### src/rtl/stopwatch_controller_if.sv
// rtl/stopwatch_controller_if.sv - button, time and display signal bundle for the stopwatch controller
// Purpose: groups every non-clock/reset signal of stopwatch_controller.
// Ports (as seen by the controller, slave modport):
//   in  btn_start_stop, btn_lap_reset  debounced button levels
//   in  minutes[6:0], seconds[6:0]     live time from the time counter
//   out counter_reset, hold_count      time counter controls
//   out disp_minutes[6:0], disp_seconds[6:0], lap_active, overflow, state_dbg[2:0]
interface stopwatch_controller_if;
    logic       btn_start_stop;
    logic       btn_lap_reset;
    logic [6:0] minutes;
    logic [6:0] seconds;
    logic       counter_reset;
    logic       hold_count;
    logic [6:0] disp_minutes;
    logic [6:0] disp_seconds;
    logic       lap_active;
    logic       overflow;
    logic [2:0] state_dbg;

    modport master (
        output btn_start_stop, btn_lap_reset, minutes, seconds,
        input  counter_reset, hold_count, disp_minutes, disp_seconds,
               lap_active, overflow, state_dbg
    );

    modport slave (
        input  btn_start_stop, btn_lap_reset, minutes, seconds,
        output counter_reset, hold_count, disp_minutes, disp_seconds,
               lap_active, overflow, state_dbg
    );
endinterface

### src/rtl/stopwatch_controller.sv
// rtl/stopwatch_controller.sv - stopwatch control FSM with lap freeze, stretched clear and overflow stop
// Purpose: converts two debounced button levels into hold/clear controls for the time
//   counter and selects live or lapped time for the display.
// Ports:
//   clock  in  system clock, rising edge
//   reset  in  synchronous, active-high
//   sw     stopwatch_controller_if.slave (buttons, live time, controls, display, status)
module stopwatch_controller #(
    parameter int CLR_CYCLES  = 4,
    parameter int MAX_MINUTES = 99
) (
    input  logic                   clock,
    input  logic                   reset,
    stopwatch_controller_if.slave  sw
);

    localparam int CW = (CLR_CYCLES > 1) ? $clog2(CLR_CYCLES) : 1;

    typedef enum logic [2:0] {
        ST_CLEAR   = 3'd0,
        ST_IDLE    = 3'd1,
        ST_RUNNING = 3'd2,
        ST_PAUSED  = 3'd3,
        ST_LAP     = 3'd4
    } state_e;

    state_e        state_q, state_d;
    logic [CW-1:0] clr_cnt_q, clr_cnt_d;
    logic          btn_ss_q, btn_lr_q;
    logic [6:0]    lap_min_q, lap_min_d;
    logic [6:0]    lap_sec_q, lap_sec_d;
    logic [6:0]    disp_min_q, disp_min_d;
    logic [6:0]    disp_sec_q, disp_sec_d;
    logic          overflow_q, overflow_d;

    logic ss_press;
    logic lr_press;
    logic at_max;

    // Start/stop wins a same-cycle collision, so the lap press is masked off.
    assign ss_press = sw.btn_start_stop & ~btn_ss_q;
    assign lr_press = sw.btn_lap_reset & ~btn_lr_q & ~ss_press;
    assign at_max   = (sw.minutes == 7'(MAX_MINUTES)) && (sw.seconds == 7'd59);

    // State and datapath registers.
    always_ff @(posedge clock) begin
        if (reset) begin
            state_q    <= ST_CLEAR;
            clr_cnt_q  <= '0;
            // Loading 1 means a button held through reset is not seen as a press.
            btn_ss_q   <= 1'b1;
            btn_lr_q   <= 1'b1;
            lap_min_q  <= '0;
            lap_sec_q  <= '0;
            disp_min_q <= '0;
            disp_sec_q <= '0;
            overflow_q <= 1'b0;
        end else begin
            state_q    <= state_d;
            clr_cnt_q  <= clr_cnt_d;
            btn_ss_q   <= sw.btn_start_stop;
            btn_lr_q   <= sw.btn_lap_reset;
            lap_min_q  <= lap_min_d;
            lap_sec_q  <= lap_sec_d;
            disp_min_q <= disp_min_d;
            disp_sec_q <= disp_sec_d;
            overflow_q <= overflow_d;
        end
    end

    // Next-state and datapath next values.
    always_comb begin
        state_d    = state_q;
        clr_cnt_d  = '0;
        lap_min_d  = lap_min_q;
        lap_sec_d  = lap_sec_q;
        overflow_d = overflow_q;

        unique case (state_q)
            ST_CLEAR: begin
                if (clr_cnt_q == CW'(CLR_CYCLES - 1)) begin
                    state_d = ST_IDLE;
                end else begin
                    clr_cnt_d = clr_cnt_q + 1'b1;
                end
            end
            ST_IDLE: begin
                if (ss_press)      state_d = ST_RUNNING;
                else if (lr_press) state_d = ST_CLEAR;
            end
            ST_RUNNING: begin
                if (at_max) begin
                    state_d    = ST_PAUSED;
                    overflow_d = 1'b1;
                end else if (ss_press) begin
                    state_d = ST_PAUSED;
                end else if (lr_press) begin
                    state_d   = ST_LAP;
                    lap_min_d = sw.minutes;
                    lap_sec_d = sw.seconds;
                end
            end
            ST_LAP: begin
                if (at_max) begin
                    state_d    = ST_PAUSED;
                    overflow_d = 1'b1;
                end else if (ss_press) begin
                    state_d = ST_PAUSED;
                end else if (lr_press) begin
                    state_d = ST_RUNNING;
                end
            end
            ST_PAUSED: begin
                // After an overflow only a clear may leave PAUSED.
                if (ss_press && !overflow_q) state_d = ST_RUNNING;
                else if (lr_press)           state_d = ST_CLEAR;
            end
            default: state_d = ST_CLEAR;
        endcase

        if (state_d == ST_CLEAR && state_q != ST_CLEAR) begin
            overflow_d = 1'b0;
        end

        // Display source follows the state being entered so it switches on the
        // same edge as lap_active.
        if (state_d == ST_CLEAR) begin
            disp_min_d = '0;
            disp_sec_d = '0;
        end else if (state_d == ST_LAP) begin
            disp_min_d = lap_min_d;
            disp_sec_d = lap_sec_d;
        end else begin
            disp_min_d = sw.minutes;
            disp_sec_d = sw.seconds;
        end
    end

    // Moore outputs decoded from the registered state.
    always_comb begin
        sw.counter_reset = (state_q == ST_CLEAR);
        sw.hold_count    = (state_q == ST_CLEAR) || (state_q == ST_IDLE) ||
                           (state_q == ST_PAUSED);
        sw.lap_active    = (state_q == ST_LAP);
        sw.disp_minutes  = disp_min_q;
        sw.disp_seconds  = disp_sec_q;
        sw.overflow      = overflow_q;
        sw.state_dbg     = state_q;
    end

endmodule

### src/flat_wrapper.sv
// flat-port wrapper written by rule: the top's interface ports become plain ports
module stopwatch_controller_flat 
#(
    parameter int CLR_CYCLES  = 4,
    parameter int MAX_MINUTES = 99
)
  (clock, reset, sw_btn_start_stop, sw_btn_lap_reset, sw_minutes, sw_seconds, sw_counter_reset, sw_hold_count, sw_disp_minutes, sw_disp_seconds, sw_lap_active, sw_overflow, sw_state_dbg);
  stopwatch_controller_if sw_i ();
  input  logic clock;
  input  logic reset;
  input wire logic [$bits(sw_i.btn_start_stop)-1:0] sw_btn_start_stop;
  input wire logic [$bits(sw_i.btn_lap_reset)-1:0] sw_btn_lap_reset;
  input wire logic [$bits(sw_i.minutes)-1:0] sw_minutes;
  input wire logic [$bits(sw_i.seconds)-1:0] sw_seconds;
  output wire logic [$bits(sw_i.counter_reset)-1:0] sw_counter_reset;
  output wire logic [$bits(sw_i.hold_count)-1:0] sw_hold_count;
  output wire logic [$bits(sw_i.disp_minutes)-1:0] sw_disp_minutes;
  output wire logic [$bits(sw_i.disp_seconds)-1:0] sw_disp_seconds;
  output wire logic [$bits(sw_i.lap_active)-1:0] sw_lap_active;
  output wire logic [$bits(sw_i.overflow)-1:0] sw_overflow;
  output wire logic [$bits(sw_i.state_dbg)-1:0] sw_state_dbg;
  assign sw_i.btn_start_stop = sw_btn_start_stop;
  assign sw_i.btn_lap_reset = sw_btn_lap_reset;
  assign sw_i.minutes = sw_minutes;
  assign sw_i.seconds = sw_seconds;
  assign sw_counter_reset = sw_i.counter_reset;
  assign sw_hold_count = sw_i.hold_count;
  assign sw_disp_minutes = sw_i.disp_minutes;
  assign sw_disp_seconds = sw_i.disp_seconds;
  assign sw_lap_active = sw_i.lap_active;
  assign sw_overflow = sw_i.overflow;
  assign sw_state_dbg = sw_i.state_dbg;
  stopwatch_controller #(.CLR_CYCLES(CLR_CYCLES), .MAX_MINUTES(MAX_MINUTES)) u_core (.clock(clock), .reset(reset), .sw(sw_i));
endmodule
### config.mk
export PLATFORM = ihp-sg13g2
export DESIGN_NAME = stopwatch_controller_flat
export DESIGN_NICKNAME = d
export VERILOG_FILES = /design/src/rtl/stopwatch_controller_if.sv /design/src/rtl/stopwatch_controller.sv /design/src/flat_wrapper.sv
export SDC_FILE = /design/constraint.sdc
export NUM_CORES = 1
export LEC_CHECK = 0
export BUFFER_PORTS_ARGS = -buffer_cell sg13g2_buf_4
export CORE_ASPECT_RATIO = 1.25
export CORE_MARGIN = 24
export CORE_UTILIZATION = 49
export CTS_CLUSTER_SIZE = 4
export DETAILED_ROUTE_END_ITERATION = 10
export PLACE_DENSITY = 0.74
export RECOVER_POWER = 25
export SYNTH_ARGS = -nofsm -noshare
export SYNTH_HDL_FRONTEND = slang
export SYNTH_SLANG_ARGS = --single-unit
### constraint.sdc
create_clock -name clock -period 3.46 [get_ports clock]
set_input_delay 0.173 -clock clock [delete_from_list [all_inputs] [get_ports clock]]
set_output_delay 0.173 -clock clock [all_outputs]
set_load 0.1 [all_outputs]
==> metrics.cfg, run 1 <==
[final_layout]
nNetsFinal=275
final_layout_size_suffix_gt1_frac=0.178
mostFrequentLayoutCells=dfrbpq_1 (36), tiehi (36), buf_4 (35), buf_1 (23), nand2b_1 (18)
syn_to_final_growth_pct=25.9
layout.cells.non_filler=259
nFillCells=337
diodes=0
multi_input_area_um2=1320
seqCellArea_um2=1760

[die]
ios=39
die_h_um=139
die_area_um2=16700
start_util=0.514
num_tap_cells=0
rows=23
fp.dieW_um=120
coreArea_um2=6260

[global_routing]
grt_max_degree=9
grt_use_metal4=0.00111
antenna_found_initial=0
use_metal2=0.127
grt_use_metal3=0.0708
busiest_layer=Metal2
gr-total-overflow=0
grt_pass1_wl_um=8600
grt_usage=0.0482
first_global_vias=1420

[pwr]
ir_drop_v=0.00136
clkPwrFrac=0.226
p_sw_frac=0.174
p_int_uw=700
powerDensity_nw_per_um2=209
cellLeakagePower_nw=154
power_uw=848
seqPwrFrac=0.683
power_switching_uw=147
comb_power_share=0.091

[placed_design]
hpwl_um=4190
dp.cells=246
place.port_buffers=38
place.gp.congestion=0.521

[timing]
tns_ps=0
slew_viol_final=0
setup_viol=0
worstMarginPinSlew_ps=423
post-route-period-util=0.400
finalCriticalPeriod_ps=1380
rsz0062_at_grt=false
timing.fmax_mhz=723
drv_fanout=0
finClkSkew_ps=4.39
maxSlewHeadroom=0.831
final-hold-violation-count=0

[worst_hold_path]
hold_class=input pin to register
whs_path_depth=3

[clocking]
htreeDepth=3
cts_tree=built
clk_pin_slew_ps=40
post_cts_resized=0
clkLatencyLatePin_ps=220
clk_path_buf_depth=2
cts_hold_buf=0
cts.sinks=36
cts_made_buffers=9
cts_setup_buffers=0
cts-root-buf=buf_4

[synthesis]
ys_seq_area_frac=0.548
synthDistinctLibCells=32
avgSynthCellArea_um2=18.8
syn_inst=171
synth_warnings=1
syn_area_um2=3220
ys_seq_elements=36

[worst_setup_path]
crit_chain=nor2_1, nand4_1, a21oi_2, buf_1, mux2_1, and2_1
ff2ff_path_depth=6
worstPathMaxFanout=8
worstSetupPathType=register to register
start_kind=register
slowest_delay_ps=250
arrival_ps=1500
path_depth=6
critPathRequiredTime_ps=3570
cp_top_family=simple AND/OR/NAND/NOR gates
critical_path.slowest_cell=dfrbpq_1
end_kind=register
cp.buffers_inverters=1

[outcome]
status=finished clean

[routing]
ant_nets=0
drc=0
via_per_inst=5.21
drtIter0Drc=80
dr.pass1.iters=4
avgRoutedWirePerCell_um=20.3
wl_um=5250
num_vias=1349

[flow_run]
maxCapViolCount=0

power groups by stage:
stage	registers, mW	logic [mW]	clock network, mW
finish	0.579	0.0776	0.192
global route	0.578	0.0836	0.218
CTS	0.579	0.0817	0.200
detailed placement	0.585	0.0815	0
global placement	0.585	0.0811	0
floorplan	0.608	0.0297	0
area by class of cell:
cell class              instances  share of cell area
flip-flops and latches         36               0.435
multi-input cells             123               0.326
repair buffers                 49               0.134
tie cells                      36              0.0645
clock buffers                   9              0.0322
clock inverters                 4             0.00537
inverters                       2             0.00269
Yosys cell counts (all sizes together):
| cell | number | share of area |
|---|---|---|
| dfrbpq | 36 | 0.55 |
| a21oi | 20 | 0.061 |
| nand2b | 19 | 0.055 |
| nand2 | 17 | 0.038 |
| and2 | 16 | 0.045 |
| mux2 | 15 | 0.087 |
| buf | 9 | 0.036 |
| nor2 | 6 | 0.014 |
| nor4 | 4 | 0.017 |
| or2 | 4 | 0.011 |
| a21o | 3 | 0.012 |
| nand4 | 3 | 0.010 |
| o21ai | 3 | 0.0085 |
| a221oi | 2 | 0.0090 |
| a22oi | 2 | 0.0067 |
| inv | 2 | 0.0034 |
| nor2b | 2 | 0.0068 |
| nor3 | 2 | 0.0079 |
| xnor2 | 2 | 0.0090 |
| and3 | 1 | 0.0039 |
| nand3 | 1 | 0.0028 |
| or4 | 1 | 0.0045 |
| tiehi | 1 | 0.0023 |
registers in the layout (all words and copies together), names as in the netlist:
| register | count |
|---|---|
| u_core.lap_min_q | 7 |
| u_core.sw.overflow | 1 |
| u_core.sw.state_dbg | 3 |
| u_core.lap_sec_q | 7 |
| u_core.btn_ss_q | 1 |
| u_core.btn_lr_q | 1 |
| u_core.clr_cnt_q | 2 |
| u_core.sw.disp_minutes | 7 |
| u_core.sw.disp_seconds | 7 |
per-stage QoR:
stage	hold slack, ps	util	setup slack, ps	instance area [µm²]
6_report	126	0.647	2080	4050
5_1_grt	105	0.647	1940	4050
4_1_cts	102	0.661	2060	4140
3_5_place_dp	290	0.637	1990	3990
3_3_place_gp	291	0.637	1990	3990
2_1_floorplan	261	-	1150	3470
worst min-delay path, cell delays in order:
cell     delay [ps]
buf_4            60
nand2_1          30
a21oi_1          50
worst paths after layout:
| check | start | endpoint | slack [ps] |
|---|---|---|---|
| worst max-delay path | u_core.sw.state_dbg[1] | u_core.sw.disp_seconds[3] | 2080 |
| worst min-delay path | sw_seconds[1] | u_core.lap_sec_q[1] | 130 |
| worst max register to register | u_core.sw.state_dbg[1] | u_core.sw.disp_seconds[3] | 2080 |
| worst min register to register | u_core.clr_cnt_q[0] | u_core.clr_cnt_q[0] | 300 |
cell families after synthesis:
group,share of synthesized area
other,0.00226
DFF,0.548
buffers and inverters,0.0395
and+or+nand+nor,0.217
muxes,0.0869
xor gates and xnor gates,0.00902
AOI/OAI and AO/OA,0.0976
metal layers:
layer,part of all wire,wire [µm]
Metal2,0.56,2930
Metal3,0.42,2190
Metal4,0.025,131
Metal5,0,0
Note: power is estimated with default switching activity, not from simulation.
==> inputs of run 2 (changes only) <==
==> constraint.sdc (replaced) <==
create_clock -name clock -period 1.3 [get_ports clock]
set_input_delay 0.065 -clock clock [delete_from_list [all_inputs] [get_ports clock]]
set_output_delay 0.065 -clock clock [all_outputs]
set_load 0.1 [all_outputs]
==> run 2 against run 1 <==
Against the previous run: cell area increased by 2.6%; clock skew increased by 1.2 ps; clock power increased to 2.9 times the previous value; clock-buffer cell count increased by 3; combinational power increased to 2.8 times the previous value; non-clock buffer count increased by 8; worst setup slack got worse by 2000 ps.
==> metrics.cfg, run 2 (synthesis gave the netlist of run 1 again) <==
[pwr]
comb_power_share=0.093  ; +0.002
power_switching_uw=410  ; +180%
power_mw=2.31  ; +170%
ir_drop_v=0.0247  ; +1700%
p_sw_frac=0.178  ; +0.00418
seqPwrFrac=0.668  ; -0.015
clkPwrFrac=0.238  ; +0.012
p_int_mw=1.90  ; +170%
cellLeakagePower_nw=148  ; -4.1%
powerDensity_nw_per_um2=555  ; +170%

[global_routing]
grt_max_degree=9  ; unchanged
antenna_found_initial=0  ; unchanged
grt_use_metal4=0  ; -0.00111
grt_usage=0.0513  ; +0.00308
gr-total-overflow=0  ; unchanged
use_metal2=0.139  ; +0.0128
grt_use_metal3=0.0725  ; +0.00175
busiest_layer=Metal2
grt_pass1_wl_um=9100  ; +5.9%
first_global_vias=1457  ; +2.6%

[worst_setup_path]
critPathRequiredTime_ps=1400  ; -2170 ps
ff2ff_path_depth=6  ; unchanged
worstSetupPathType=register to register
end_kind=register
worstPathMaxFanout=8  ; unchanged
critical_path.reg2reg.startpoint=u_core.sw.state_dbg[0]
rr_endpoint=u_core.lap_sec_q[3]
start_kind=register
r2r_setup_slack_ps=110  ; -1970 ps
arrival_ps=1290  ; -210 ps

[clocking]
cts_made_buffers=9  ; unchanged
clkLatencyLatePin_ps=220  ; about the same
cts-root-buf=buf_4
cts.sinks=36  ; unchanged
cts_tree=built
clk_path_buf_depth=2  ; unchanged
htreeDepth=3  ; unchanged
clk_pin_slew_ps=40  ; about the same

[die]
fp.dieW_um=120  ; unchanged
num_tap_cells=0  ; unchanged
die_area_um2=16700  ; unchanged
rows=23  ; unchanged
coreArea_um2=6260  ; unchanged
die_h_um=139  ; unchanged
start_util=0.514  ; unchanged
ios=39  ; unchanged

[timing]
final-hold-violation-count=0  ; unchanged
finClkSkew_ps=5.63  ; +1.24 ps
rsz0062_at_grt=false
slew_viol_final=0  ; unchanged
setup_viol=0  ; unchanged
tns_ps=0  ; unchanged
timing.fmax_mhz=840  ; +16%
post-route-period-util=0.916  ; +0.516
finalCriticalPeriod_ps=1190  ; -193 ps
maxSlewHeadroom=0.829  ; -0.00243
drv_fanout=0  ; unchanged
layout_setup_ws_ps=110  ; -1970 ps
worstMarginPinSlew_ps=429  ; +6.10 ps

[placed_design]
dpl_worst_slack_ps=96.3  ; -1900 ps
place.gp.congestion=0.519  ; -0.38%
hpwl_um=4590  ; +9.4%
place.port_buffers=38  ; unchanged

[routing]
wl_metal3_um=2180  ; -0.55%
avgRoutedWirePerCell_um=21.2  ; +4.6%
drc=0  ; unchanged
ant_nets=0  ; unchanged
metal4_length_um=67  ; -49%
num_vias=1384  ; +2.6%
dr.pass1.iters=5  ; +1
wl_um=5730  ; +9.0%
wl_metal2_um=3460  ; +18%
via_per_inst=5.13  ; -1.6%
drtIter0Drc=86  ; +7.5%

[final_layout]
nNetsFinal=283  ; +2.9%
final_common_cell=tiehi
mostFrequentLayoutCells=tiehi (36), buf_4 (34), dfrbpq_1 (33), buf_1 (31), nand2b_1 (18)
diodes=0  ; unchanged
final_layout_size_suffix_gt1_frac=0.196  ; +0.0187
syn_to_final_growth_pct=29.2

[worst_hold_path]
whs_path_depth=3  ; unchanged
min_from=sw_seconds[6]
holdPathEnd=u_core.lap_sec_q[6]
hold_class=input pin to register

[outcome]
status=finished clean

[flow_run]
maxCapViolCount=0  ; unchanged

-- run 2: cell types whose count changed in the layout (fill, tap and decap cells not counted) --
cell	change
buf_2	+3
dfrbpq_2	+3
buf_1	+8
dlygate4sd3_1	+1
dfrbpq_1	-3
nor3_2	+1
nor2_2	+1
buf_4	-1
nor2_1	-1
nor3_1	-1
-- run 2: worst max-delay path by stage --
| stage | from | endpoint | slack (ps) | cells past startpoint |
|---|---|---|---|---|
| floorplan | u_core.sw.state_dbg[2] | u_core.sw.disp_minutes[4] | -300 | 6 |
| global placement | u_core.sw.state_dbg[1] | u_core.sw.disp_seconds[4] | 120 | 7 |
| detailed placement | u_core.sw.state_dbg[1] | u_core.sw.disp_seconds[4] | 100 | 7 |
| CTS | u_core.sw.state_dbg[1] | u_core.sw.disp_seconds[4] | 80 | 7 |
| global route | u_core.sw.state_dbg[0] | u_core.lap_sec_q[2] | 9 | 6 |
| finish | u_core.sw.state_dbg[0] | u_core.lap_sec_q[3] | 110 | 6 |
-- run 2: power by group through the flow --
| stage | Sequential (mW) | Clock (mW) | Combinational [mW] |
|---|---|---|---|
| 6_report | 1.54 | 0.549 | 0.215 |
| 5_1_grt | 1.54 | 0.620 | 0.233 |
| 4_1_cts | 1.54 | 0.569 | 0.224 |
| 3_5_place_dp | 1.56 | 0 | 0.222 |
| 3_3_place_gp | 1.56 | 0 | 0.221 |
| 2_1_floorplan | 1.62 | 0 | 0.0816 |
-- run 2: through the flow --
| step | instance area (µm²) | hold slack [ps] | utilization | cells |
|---|---|---|---|---|
| 6_report | 4150 | 22.0 | 0.664 | 270 |
| 5_1_grt | 4150 | 1.96 | 0.664 | 270 |
| 4_1_cts | 4240 | 11.9 | 0.677 | 269 |
| 3_5_place_dp | 4050 | 221 | 0.647 | 252 |
| 3_3_place_gp | 4050 | 222 | 0.647 | 252 |
| 2_1_floorplan | 3500 | 171 | - | 206 |
-- run 2: timing repair --
item / CTS / global route
resized for setup: 0 / 2
hold buffers: 1 / 0
setup endpoints to repair: 0 / 12
setup buffers: 0 / 1
hold endpoints to repair: 1 / 0
-- run 2: layout make-up --
cell class                 count  area, µm²
fill                         341       2100
sequential                    36       1770
multi-input combinational    123       1330
timing repair buffer          57        610
tie                           36        261
clock buffer                  12        152
clock inverter                 4       21.8
inverter                       2       10.9
-- run 2: metal layers --
layer,vias to the layer above,share of wire
Metal1,770,-
Metal4,3,0.012
Metal5,-,0.0024
Metal2,588,0.60
Metal3,23,0.38
-- run 2: worst max-delay path, cell delays in order, from the launching register on --
cell and delay [ps]:
dfrbpq_2 230, nand2b_1 120, or4_1 220, a21oi_2 150, buf_1 180, nand2b_1 100
a21oi_1 70
==> inputs of run 3 (changes only) <==
--- a/config.mk
+++ b/config.mk
@@ -11,6 +11,7 @@
 export CORE_UTILIZATION = 49
 export CTS_CLUSTER_SIZE = 4
 export DETAILED_ROUTE_END_ITERATION = 10
+export MAX_ROUTING_LAYER = Metal4
 export PLACE_DENSITY = 0.74
 export RECOVER_POWER = 25
 export SYNTH_ARGS = -nofsm -noshare
==> run 3 against run 2 <==
Against the previous run: via count hardly changed; clock-buffer cell count stayed put; combinational power hardly changed; worst setup slack better by 0.65 ps; cell count stayed put; sequential power hardly changed; routed wire length is 0.61% lower; largest power group unchanged.
==> metrics.cfg, run 3 (synthesis gave the netlist of run 1 again) <==
[routing]
dr.pass1.iters=4  ; -1
wl_metal2_um=3380  ; -2.4%
num_vias=1383  ; -0.072%
via_per_inst=5.12  ; about the same
metal4_length_um=141  ; +110%
wl_um=5690  ; -0.61%
ant_nets=0  ; unchanged
drtIter0Drc=88  ; +2.3%
avgRoutedWirePerCell_um=21.1  ; -0.61%
wl_metal3_um=2170  ; -0.55%
drc=0  ; unchanged

[worst_setup_path]
start_kind=register
worstSetupPathType=register to register
arrival_ps=1290  ; about the same
end_kind=register
critPathRequiredTime_ps=1400  ; about the same
worstPathMaxFanout=8  ; unchanged

[outcome]
status=finished clean

[timing]
drv_fanout=0  ; unchanged
post-route-period-util=0.915  ; about the same
worstMarginPinSlew_ps=428  ; -1.18 ps
finClkSkew_ps=5.33  ; -0.298 ps
slew_viol_final=0  ; unchanged
timing.fmax_mhz=840  ; about the same
maxSlewHeadroom=0.829  ; about the same
finalCriticalPeriod_ps=1190  ; -0.647 ps
final-hold-violation-count=0  ; unchanged
rsz0062_at_grt=false
setup_viol=0  ; unchanged
hold_ws_ps=21.7  ; -0.287 ps

[final_layout]
finalInstanceArea_um2=4160  ; +0.17%
nNetsFinal=283  ; unchanged
syn_to_final_growth_pct=29.4
final_layout_size_suffix_gt1_frac=0.200  ; +0.00370
nFillCells=342  ; +0.29%
multi_input_area_um2=1330  ; unchanged
seqCellArea_um2=1770  ; unchanged
diodes=0  ; unchanged
final_common_cell=tiehi
mostFrequentLayoutCells=tiehi (36), buf_4 (35), dfrbpq_1 (33), buf_1 (30), nand2b_1 (18)

[pwr]
p_int_mw=1.90  ; about the same
power_mw=2.31  ; about the same
ir_drop_v=0.0246  ; -0.40%
comb_power_share=0.093  ; about the same
cellLeakagePower_nw=147  ; -0.35%
seqPwrFrac=0.668  ; about the same
p_sw_frac=0.178  ; +0.000225
powerDensity_nw_per_um2=554  ; -0.10%
power_switching_uw=411  ; +0.20%
clkPwrFrac=0.239  ; about the same

[flow_run]
maxCapViolCount=0  ; unchanged

[global_routing]
first_global_vias=1464  ; +0.48%
grt_usage=0.0707  ; +0.0193
grt_max_degree=9  ; unchanged
antenna_found_initial=0  ; unchanged
gr-total-overflow=0  ; unchanged
grt_pass1_wl_um=9110  ; about the same

[placed_design]
place.port_buffers=38  ; unchanged
dpl_cell_area_um2=4050  ; unchanged
place.gp.congestion=0.630  ; +21%
hpwl_um=4590  ; unchanged

[clocking]
htreeDepth=3  ; unchanged
cts.sinks=36  ; unchanged
cts_tree=built
clk_path_buf_depth=2  ; unchanged
cts_made_buffers=9  ; unchanged
clk_pin_slew_ps=40  ; about the same
cts-root-buf=buf_4
clkLatencyLatePin_ps=220  ; about the same

[die]
rows=23  ; unchanged
die_area_um2=16700  ; unchanged
ios=39  ; unchanged
die_h_um=139  ; unchanged
num_tap_cells=0  ; unchanged
coreArea_um2=6260  ; unchanged
fp.dieW_um=120  ; unchanged
start_util=0.514  ; unchanged

[worst_hold_path]
hold_class=input pin to register

[run 3: cell count changes in the layout (fill, tap and decap cells not counted)]
cell,previous run,this run
buf_4,34,35
buf_1,31,30
[run 3: area by class of cell]
class | instances | area share
flip-flops and latches | 36 | 0.425
multi-input cells | 123 | 0.320
repair buffers | 57 | 0.148
tie cells | 36 | 0.0628
clock buffers | 12 | 0.0366
clock inverters | 4 | 0.00523
inverters | 2 | 0.00262
[run 3: critical path, cell delays in order (launching register included)]
cell	delay, ps
dfrbpq_2	230
nand2b_1	120
or4_1	220
a21oi_2	150
buf_1	180
nand2b_1	100
a21oi_1	60
[run 3: metal layers]
layer / vias up / global-route usage / share of wire
Metal3: 37 / 0.0725 / 0.38
Metal2: 576 / 0.139 / 0.59
Metal1: 770 / - / -
Metal5: - / - / 0
Metal4: 0 / 0 / 0.025
[run 3: through the flow]
stage	TNS [ps]	instances	utilization	setup slack, ps
2_1_floorplan	-4190	206	-	-302
3_3_place_gp	0	252	0.647	120
3_5_place_dp	0	252	0.647	96.3
4_1_cts	0	269	0.677	83.9
5_1_grt	0	270	0.665	7.66
6_report	0	270	0.665	110
[run 3: final timing paths]
path,startpoint,to,slack [ps],cells after the start
worst min register to register,u_core.clr_cnt_q[0],u_core.clr_cnt_q[0],310,1
worst max register to register,u_core.sw.state_dbg[0],u_core.lap_sec_q[2],110,6
worst min-delay path,sw_seconds[0],u_core.lap_sec_q[0],20,3
worst max-delay path,u_core.sw.state_dbg[0],u_core.lap_sec_q[2],110,6
[run 3: power by group through the flow]
| stage | sequential [mW] | clock, mW | combinational [mW] |
|---|---|---|---|
| detailed placement | 1.56 | 0 | 0.222 |
| global route | 1.54 | 0.619 | 0.234 |
| global placement | 1.56 | 0 | 0.221 |
| CTS | 1.54 | 0.569 | 0.224 |
| finish | 1.54 | 0.550 | 0.216 |
| floorplan | 1.62 | 0 | 0.0816 |
[run 3: timing repair]
action / CTS / global route
setup endpoints to repair: 0 / 12
setup buffers: 0 / 1
hold endpoints to repair: 1 / 0
resized for setup: 0 / 2
hold buffers: 1 / 0
